## config.mk

```make
export PLATFORM = asap7
export DESIGN_NAME = coax_rx
export DESIGN_NICKNAME = d
export VERILOG_FILES = /design/src/rtl/coax_rx.sv
export SDC_FILE = /design/constraint.sdc
export NUM_CORES = 1
export LEC_CHECK = 0
export BUFFER_PORTS_ARGS = -buffer_cell BUFx2_ASAP7_75t_R
export CAP_MARGIN = 25
export CORE_ASPECT_RATIO = 1.4
export CORE_MARGIN = 1
export CORE_UTILIZATION = 40
export CORNER = TC
export DETAILED_ROUTE_END_ITERATION = 12
export GPL_TIMING_DRIVEN = 0
export MAX_ROUTING_LAYER = M5
export PLACE_DENSITY_LB_ADDON = 0.15
export RECOVER_POWER = 100
export SKIP_LAST_GASP = 1
export SLEW_MARGIN = 25
export SYNTH_ARGS = -nofsm -noshare
export SYNTH_HDL_FRONTEND = slang
export SYNTH_SLANG_ARGS = --single-unit
```

## constraint.sdc

```tcl
# times in ps, capacitances in fF
create_clock -name clk -period 520 [get_ports clk]
set_input_delay 26 -clock clk [delete_from_list [all_inputs] [get_ports clk]]
set_output_delay 26 -clock clk [all_outputs]
set_load 0.5 [all_outputs]
```

## src/rtl/coax_rx.sv

```systemverilog
// Manchester coax receiver.
// Hunts for a quiesce/code-violation/sync preamble on the resynchronised line
// input. It then recovers 10-bit words (MSB first) plus an even-parity bit,
// with a sync bit between back-to-back words and an end bit closing the frame.
// Bit values are taken from mid-bit transitions, timed against the previous
// mid-bit edge.
module coax_rx #(
  parameter int CLOCKS_PER_BIT = 8
) (
  input  logic       clk,
  input  logic       reset_n,
  input  logic       rx,
  output logic       active,
  output logic [9:0] data,
  output logic       data_strobe,
  output logic       parity_error,
  output logic       error
);

  localparam int TW = $clog2(2 * CLOCKS_PER_BIT + 1);

  localparam logic [TW-1:0] T_Q14 = TW'(CLOCKS_PER_BIT / 4);
  localparam logic [TW-1:0] T_Q34 = TW'((3 * CLOCKS_PER_BIT) / 4);
  localparam logic [TW-1:0] T_Q54 = TW'((5 * CLOCKS_PER_BIT) / 4);
  localparam logic [TW-1:0] T_Q74 = TW'((7 * CLOCKS_PER_BIT) / 4);
  localparam logic [TW-1:0] T_TO  = TW'((5 * CLOCKS_PER_BIT) / 4 + 1);
  localparam logic [TW-1:0] T_MAX = TW'(2 * CLOCKS_PER_BIT);

  typedef enum logic [3:0] {
    IDLE     = 4'd0,
    QUIESCE  = 4'd1,
    CV_LOW   = 4'd2,
    CV_HIGH  = 4'd3,
    SYNC     = 4'd4,
    DATA     = 4'd5,
    PARITY   = 4'd6,
    WORD_END = 4'd7,
    END      = 4'd8
  } state_t;

  // High when the received parity bit does not give even parity over the
  // sync bit (always 1), the 10 data bits and the parity bit itself.
  function automatic logic parity_bad(input logic [9:0] word, input logic pbit);
    return pbit != (1'b1 ^ (^word));
  endfunction

  state_t        state_r, state_nxt_s;
  logic          meta_r, sync_r, sync_d_r;
  logic [TW-1:0] t_r;
  logic [2:0]    qcnt_r, qcnt_nxt_s;
  logic [9:0]    shift_r;
  logic [3:0]    bcnt_r;
  logic [9:0]    data_r;
  logic          strobe_r, perr_r, error_r, active_r;

  logic edge_s, rise_s, level_s, mid_s, spacing_ok_s;
  logic t_clr_s, shift_clr_s, shift_en_s, bcnt_clr_s, bcnt_inc_s;
  logic load_s, err_s, act_set_s, act_clr_s;

  assign level_s      = sync_r;
  assign edge_s       = sync_r ^ sync_d_r;
  assign rise_s       = edge_s & sync_r;
  assign mid_s        = edge_s && (t_r >= T_Q34) && (t_r <= T_Q54);
  assign spacing_ok_s = (t_r >= T_Q34) && (t_r <= T_Q54);

  assign active       = active_r;
  assign data         = data_r;
  assign data_strobe  = strobe_r;
  assign parity_error = perr_r;
  assign error        = error_r;

  // State register.
  always_ff @(posedge clk or negedge reset_n) begin
    if (!reset_n) begin
      state_r <= IDLE;
    end else begin
      state_r <= state_nxt_s;
    end
  end

  // Next-state logic and per-cycle datapath controls.
  always_comb begin
    state_nxt_s = state_r;
    qcnt_nxt_s  = qcnt_r;
    t_clr_s     = 1'b0;
    shift_clr_s = 1'b0;
    shift_en_s  = 1'b0;
    bcnt_clr_s  = 1'b0;
    bcnt_inc_s  = 1'b0;
    load_s      = 1'b0;
    err_s       = 1'b0;
    act_set_s   = 1'b0;
    act_clr_s   = 1'b0;
    case (state_r)
      IDLE: begin
        // Rising edges one bit time apart are quiesce bits.
        if (rise_s) begin
          t_clr_s = 1'b1;
          if (spacing_ok_s) begin
            if (qcnt_r == 3'd4) begin
              qcnt_nxt_s  = 3'd0;
              state_nxt_s = QUIESCE;
            end else begin
              qcnt_nxt_s = qcnt_r + 3'd1;
            end
          end else begin
            qcnt_nxt_s = 3'd1;
          end
        end else begin
          qcnt_nxt_s = qcnt_r;
        end
      end
      QUIESCE: begin
        // Line is high; a falling edge starts a low-time measurement.
        if (edge_s) begin
          t_clr_s = 1'b1;
          if (!level_s) begin
            state_nxt_s = CV_LOW;
          end else begin
            state_nxt_s = IDLE;
          end
        end else if (t_r > T_Q74) begin
          state_nxt_s = IDLE;
        end else begin
          state_nxt_s = QUIESCE;
        end
      end
      CV_LOW: begin
        // Short low is another quiesce bit, a 1.5-bit low is the violation.
        if (edge_s) begin
          t_clr_s = 1'b1;
          if (t_r <= T_Q34) begin
            state_nxt_s = QUIESCE;
          end else if ((t_r >= T_Q54) && (t_r <= T_Q74)) begin
            state_nxt_s = CV_HIGH;
          end else begin
            state_nxt_s = IDLE;
          end
        end else if (t_r > T_Q74) begin
          state_nxt_s = IDLE;
        end else begin
          state_nxt_s = CV_LOW;
        end
      end
      CV_HIGH: begin
        if (edge_s) begin
          t_clr_s = 1'b1;
          if (!level_s && (t_r >= T_Q54) && (t_r <= T_Q74)) begin
            state_nxt_s = SYNC;
          end else begin
            state_nxt_s = IDLE;
          end
        end else if (t_r > T_Q74) begin
          state_nxt_s = IDLE;
        end else begin
          state_nxt_s = CV_HIGH;
        end
      end
      SYNC: begin
        // Mid-bit rise of the sync bit becomes the first timing reference.
        if (edge_s) begin
          t_clr_s = 1'b1;
          if (level_s && (t_r >= T_Q14) && (t_r <= T_Q34)) begin
            act_set_s   = 1'b1;
            shift_clr_s = 1'b1;
            bcnt_clr_s  = 1'b1;
            state_nxt_s = DATA;
          end else begin
            state_nxt_s = IDLE;
          end
        end else if (t_r > T_Q34) begin
          state_nxt_s = IDLE;
        end else begin
          state_nxt_s = SYNC;
        end
      end
      DATA: begin
        if (mid_s) begin
          t_clr_s    = 1'b1;
          shift_en_s = 1'b1;
          if (bcnt_r == 4'd9) begin
            state_nxt_s = PARITY;
          end else begin
            bcnt_inc_s = 1'b1;
          end
        end else if (t_r >= T_TO) begin
          err_s       = 1'b1;
          act_clr_s   = 1'b1;
          state_nxt_s = IDLE;
        end else begin
          state_nxt_s = DATA;
        end
      end
      PARITY: begin
        if (mid_s) begin
          t_clr_s     = 1'b1;
          load_s      = 1'b1;
          state_nxt_s = WORD_END;
        end else if (t_r >= T_TO) begin
          err_s       = 1'b1;
          act_clr_s   = 1'b1;
          state_nxt_s = IDLE;
        end else begin
          state_nxt_s = PARITY;
        end
      end
      WORD_END: begin
        // A 1 here is the sync bit of a following word, a 0 is the end bit.
        if (mid_s) begin
          t_clr_s = 1'b1;
          if (level_s) begin
            shift_clr_s = 1'b1;
            bcnt_clr_s  = 1'b1;
            state_nxt_s = DATA;
          end else begin
            state_nxt_s = END;
          end
        end else if (t_r >= T_TO) begin
          err_s       = 1'b1;
          act_clr_s   = 1'b1;
          state_nxt_s = IDLE;
        end else begin
          state_nxt_s = WORD_END;
        end
      end
      END: begin
        // Silence after the end bit closes the frame; more bits are an error.
        if (mid_s) begin
          err_s       = 1'b1;
          act_clr_s   = 1'b1;
          state_nxt_s = IDLE;
        end else if (t_r >= T_TO) begin
          act_clr_s   = 1'b1;
          state_nxt_s = IDLE;
        end else begin
          state_nxt_s = END;
        end
      end
      default: begin
        state_nxt_s = IDLE;
      end
    endcase
  end

  // Line synchroniser, edge timer, shift register and registered outputs.
  always_ff @(posedge clk or negedge reset_n) begin
    if (!reset_n) begin
      meta_r   <= 1'b1;
      sync_r   <= 1'b1;
      sync_d_r <= 1'b1;
      t_r      <= '0;
      qcnt_r   <= 3'd0;
      shift_r  <= 10'd0;
      bcnt_r   <= 4'd0;
      data_r   <= 10'd0;
      strobe_r <= 1'b0;
      perr_r   <= 1'b0;
      error_r  <= 1'b0;
      active_r <= 1'b0;
    end else begin
      meta_r   <= rx;
      sync_r   <= meta_r;
      sync_d_r <= sync_r;
      if (t_clr_s) begin
        t_r <= '0;
      end else if (t_r == T_MAX) begin
        t_r <= t_r;
      end else begin
        t_r <= t_r + TW'(1);
      end
      qcnt_r <= qcnt_nxt_s;
      if (shift_clr_s) begin
        shift_r <= 10'd0;
      end else if (shift_en_s) begin
        shift_r <= {shift_r[8:0], level_s};
      end else begin
        shift_r <= shift_r;
      end
      if (bcnt_clr_s) begin
        bcnt_r <= 4'd0;
      end else if (bcnt_inc_s) begin
        bcnt_r <= bcnt_r + 4'd1;
      end else begin
        bcnt_r <= bcnt_r;
      end
      if (load_s) begin
        data_r <= shift_r;
        perr_r <= parity_bad(shift_r, level_s);
      end else begin
        data_r <= data_r;
        perr_r <= perr_r;
      end
      strobe_r <= load_s;
      error_r  <= err_s;
      if (act_set_s) begin
        active_r <= 1'b1;
      end else if (act_clr_s) begin
        active_r <= 1'b0;
      end else begin
        active_r <= active_r;
      end
    end
  end

endmodule

```

# After elaboration in Yosys (flattened, before gate mapping)
# Index checks and enable logic that the tools add are counted.
[totals]
ff_bits = 43
inputBits = 3
[classes]
bitwise_logic = 3
eq_ne = 17
n_addsub = 3
magnitude_cmp = 9
muxes = 57
reduce_logical = 18
[ops]
columns = ["cell", "count"]
rows = [
  ["$mux 4", 15],
  ["$pmux 4 s9", 1],
  ["$mux 3", 9],
  ["$mux 10", 2],
  ["$mux 1", 19],
  ["$eq 4x3->1 const B", 4],
  ["$ge 5x4->1 const B", 2],
  ["$le 5x4->1 const B", 2],
  ["$mux 2", 5],
  ["$mux 5", 2],
  ["$reduce_xor 10->1", 1],
  ["$eq 4x2->1 const B", 2],
  ["$eq 4x4->1 const B", 2],
  ["$logic_and 1x1->1", 8],
  ["$ne 2x2->1 const B", 4],
  ["$pmux 1 s2", 3],
  ["$reduce_bool 2->1", 3],
  ["$add 5x1->5 const B", 1],
  ["$eq 5x5->1 const B", 1],
  ["$ge 5x2->1 const B", 1],
  ["$ge 5x3->1 const B", 1],
  ["$gt 5x3->1 const B", 1],
  ["$gt 5x4->1 const B", 1],
  ["$le 5x3->1 const B", 1],
  ["other kinds (16)", 16],
]

# Depth between registers and ports, before layout
[depth]
ltp_word = 7
mapped_depth = 8
mapped_depth_nobuf = 6

# Least setup slack after synthesis
# OpenSTA, ideal clock, no wires.
[synth_timing]
path_type = "flip-flop to flip-flop"
from = "register sync_r, in the netlist level_s"
to = "register data_r[2], in the netlist data[2]"
arrival_time_ps = 270.1
path_slack_ps = 231.1
setup_time_ps = 18.8
path_stages_with_launch = 8
t_required_ps = 501.2
path_buffers = 2
cell_sequence = "DFFASRHQNx1 -> XOR2x1 -> OA211x2 -> AND3x1 -> BUFx3 -> BUFx4f -> NAND2x1 -> OA21x2"
[synth_between]
elab_chain_cells = 5
[synth_lines]
columns = ["element", "line_no", "text"]
rows = [
  ["from (decl)", "48", "logic meta_r, sync_r, sync_d_r;"],
  ["from (signal assigned)", "262", "sync_r <= meta_r;"],
  ["$xor 1x1->1", "61", "assign edge_s = sync_r ^ sync_d_r;"],
  ["$logic_and 1x1->1 (2 in a row)", "63", "assign mid_s = edge_s && (t_r >= T_Q34) && (t_r <= T_Q54);"],
  ["$mux 1", "195", "if (mid_s) begin"],
  ["$mux 1", "94", "case (state_r)"],
  ["to (signal assigned)", "287", "data_r <= shift_r;"],
  ["to (signal assigned)", "290", "data_r <= data_r;"],
  ["to (decl)", "53", "logic [9:0] data_r;"],
]
# No other way between the ends.
# A chain may end at the register's enable or synchronous reset.

# Final worst setup path
[layout_timing]
from = "register state_r[2]"
to = "register shift_r[7]"
[layout_between]
elab_chain_cells = 3
[layout_lines]
columns = ["element", "line_no", "text"]
rows = [
  ["from (decl)", "47", "state_t state_r, state_nxt_s;"],
  ["from (signal assigned)", "77", "state_r <= state_nxt_s;"],
  ["$eq 4x3->1", "94", ""],
  ["$pmux 1 s2 / $mux 1 (equally long branches)", "94", ""],
  ["$mux 10 / $reduce_bool 2->1 (equally long branches)", "n/a", ""],
  ["to (signal assigned)", "275", "shift_r <= {shift_r[8:0], level_s};"],
  ["to (signal assigned)", "277", "shift_r <= shift_r;"],
  ["to (decl)", "51", "logic [9:0] shift_r;"],
]
# Several ways; a longest one is shown, not always the timed one.

==> flow_metrics.tcl <==
set metrics [dict create \
    gr-usage-all-layers 0.0784 \
    n_fill_cell 500 \
    worst-r2r-setup-slack_ps 172 \
    fin_tns_setup_ps 0 \
    period_share 0.670 \
    fp-row-count 41 \
    ctsResizeCount 0 \
    cts_made_buffers 5 \
    crit_path_frequent_cell "NAND2x1_ASAP7_75t_R" \
    initial_utilization 0.410 \
    timing.critical_path.slowest_cell_delay_ps 83 \
    timing.critical_path.buf_inv 2 \
    register_area_share_after_synthesis 0.450 \
    count_of_antenna_diodes_in_the_layout 0 \
    r2r.worst_path.cells 6 \
    port_buffers 16 \
    timing.critical_path.required_ps 561 \
    post_cts_setup_repair_bufs 0 \
    synthesized_instance_count 249 \
    final.setup_skew_ps 4.02 \
    layout-drive-gt1-share 0.333 \
    dominantRegCellSynth "DFFASRHQNx1_ASAP7_75t_R" \
    areaGrowthSynthToFinish_pct 16.3 \
    hold_slack_ps 1.81 \
    postLayoutSetupSlackWorst_ps 172 \
    floorplan.die_area_sq_um 133 \
    hpwl_um 475 \
    max-slew-margin-rel 0.407 \
    synthesis.area_sq_um 36.2 \
    cts_hold_repair.buffers 3 \
    final-max-slew-violation-count 0 \
    total_of_flip_flops_plus_latches_after_synthesis 43 \
    async_reset_ff_frac 1.00 \
    avgViaCountPerCell 5.80 \
    fin_area_sq_um 42.2 \
    grt_pass1_vias 2114 \
    path_class "flop to flop" \
    total_routed_wirelength_um 627 \
    power.static_leakage_nw 30.5 \
    yosysWarningCount 1 \
    max_freq_mhz 2870 \
    post_synth_top_area_share 0.450 \
    power-per-cell-area_nw_per_um2 8860 \
    post-route-util 0.477 \
    via_count 2320 \
    num_io_pins 17 \
    cts_root_buffer "BUFx4_ASAP7_75t_R" \
    core-area_sq_um 88.5 \
    worst_hold_path_type "input pin to async pin" \
    critical-path-slowest-cell "DFFASRHQNx1_ASAP7_75t_R" \
    post-synth-top-count-cell "DFFASRHQNx1_ASAP7_75t_R" \
    drt_drc_violations_left 0 \
    outcome "completed" \
    route.detailed.wl_per_inst_um 1.57 \
    first_iter_violations 29 \
    cts_tree "built" \
    cts-htree-levels 2 \
    final_antenna_violating_net_count 0 \
    grt_setup_unrepaired "false" \
    clock_slew_at_reported_path_ffs_ps 26 \
    postSynthAreaPerCell_sq_um 0.146 \
    die_height_um 13.3 \
    placement.cell_area_sq_um 41.6 \
    drt_pre_antenna_iters 4 \
    die_width_um 10.0 \
    maxCapViolations 0 \
    final_hold_viol_count 0 \
    grt_start_max_net_pins 44 \
    yosysTopAreaCell "DFFASRHQNx1_ASAP7_75t_R" \
    critical_path_depth 6 \
    final_net_count 320 \
    overflow 0 \
    finalWorstPathRequiredPeriod_ps 348 \
    cell_types_with_the_largest_area_share_after_synthesis "DFFASRHQNx1_ASAP7_75t_R, NAND2x1_ASAP7_75t_R, XNOR2x2_ASAP7_75t_R" \
    fin_cells 400 \
    timing.critical_path.max_delay_family "simple AND/OR/NAND/NOR gates" \
    worstSetupStartpointType "flop" \
    worstReg2RegStart "state_r[2]" \
    cts.sink_count 43 \
    worstSkewPairLatency_ps 58 \
    placed_cells 389 \
    gp_congestion 0.533 \
    synthDistinctLibCells 39 \
    setup_violations 0 \
    timing_worst_slew_pin_value_ps 190 \
    grt_first_pass_wirelength_um 1000 \
    worst_setup_path_end_kind "flop" \
    path_max_fanout 10 \
    ir_drop_mv 2.24 \
    post_synth_most_frequent_cells "DFFASRHQNx1_ASAP7_75t_R, INVx1_ASAP7_75t_R, NAND2x1_ASAP7_75t_R" \
    power_uw 373 \
    reg2reg_to "shift_r[7]" \
    path_cells "INVx1 > AND4x1 > NAND2x1 > BUFx2 > NAND2x1 > OA211x2" \
    cp_data_arrival_time_ps 390 \
    pre_cts_slack_ps 214 \
    clock_tree.buffer_depth 2 \
]
## cell type report
cell class,instances,area (sq um),area share
buffer,11,0.948,0.0225
multi-input combinational,156,16.8,0.399
timing repair buffer,19,1.39,0.0328
tie,43,1.88,0.0446
clock buffer,6,0.583,0.0138
tap,82,2.39,0.0567
clock inverter,2,0.146,0.00346
sequential,43,16.3,0.387
inverter,38,1.72,0.0408
## cells by family after synthesis
family          share of synthesized area
compound gates                      0.170
simple gates                        0.222
buf+inv                            0.0817
xor+xnor                           0.0760
other cells                       0.00121
flops                               0.450
## power breakdown
group	internal, mW	leakage, nW	switching (mW)	total (mW)
Clock	0.0210	0.819	0.0337	0.0546
Sequential	0.106	6.53	0.0247	0.130
Combinational	0.0999	23.1	0.0887	0.189
## how the worst max path moves through the flow
stage / startpoint / to / slack, ps
finish: state_r[2] / shift_r[7] / 172
global route: state_r[2] / shift_r[7] / 164
CTS: state_r[2] / shift_r[7] / 210
detailed placement: state_r[2] / shift_r[7] / 214
global placement: state_r[2] / shift_r[7] / 214
floorplan: level_s / data[2] / 231
## flip-flops by register name, indices dropped and copies added, names as in the netlist
register	flops
qcnt_r	3
data_strobe	1
active	1
level_s	1
t_r	5
shift_r	10
error	1
meta_r	1
parity_error	1
bcnt_r	4
sync_d_r	1
data	10
state_r	4
## metal layers
metal  GRT usage  up-vias  routed length [um]
M7             -        -                   0
M6             -        0                   0
M5        0.0183        0                  13
M4        0.0189        9                  31
M3         0.140       65                 363
M2         0.112     1325                 219
M1             -      921                   -
## cell usage in the layout (no fill, tap or decap), drive strengths merged
master,instances
AND4,6
OAI21,4
OR3,4
AND5,4
DFFASRHQN,43
NAND2,31
NOR2,6
AOI21,2
AND3,10
OR4,5
BUF,36
XOR2,2
NOR3,1
XNOR2,15
AO221,2
OA211,13
AO21,10
AO22,1
OA31,1
TIEHI,43
AO32,4
OR5,1
OA21,19
OR2,4
AND2,11
INV,40
Note: power is estimated with default switching activity, not from simulation.
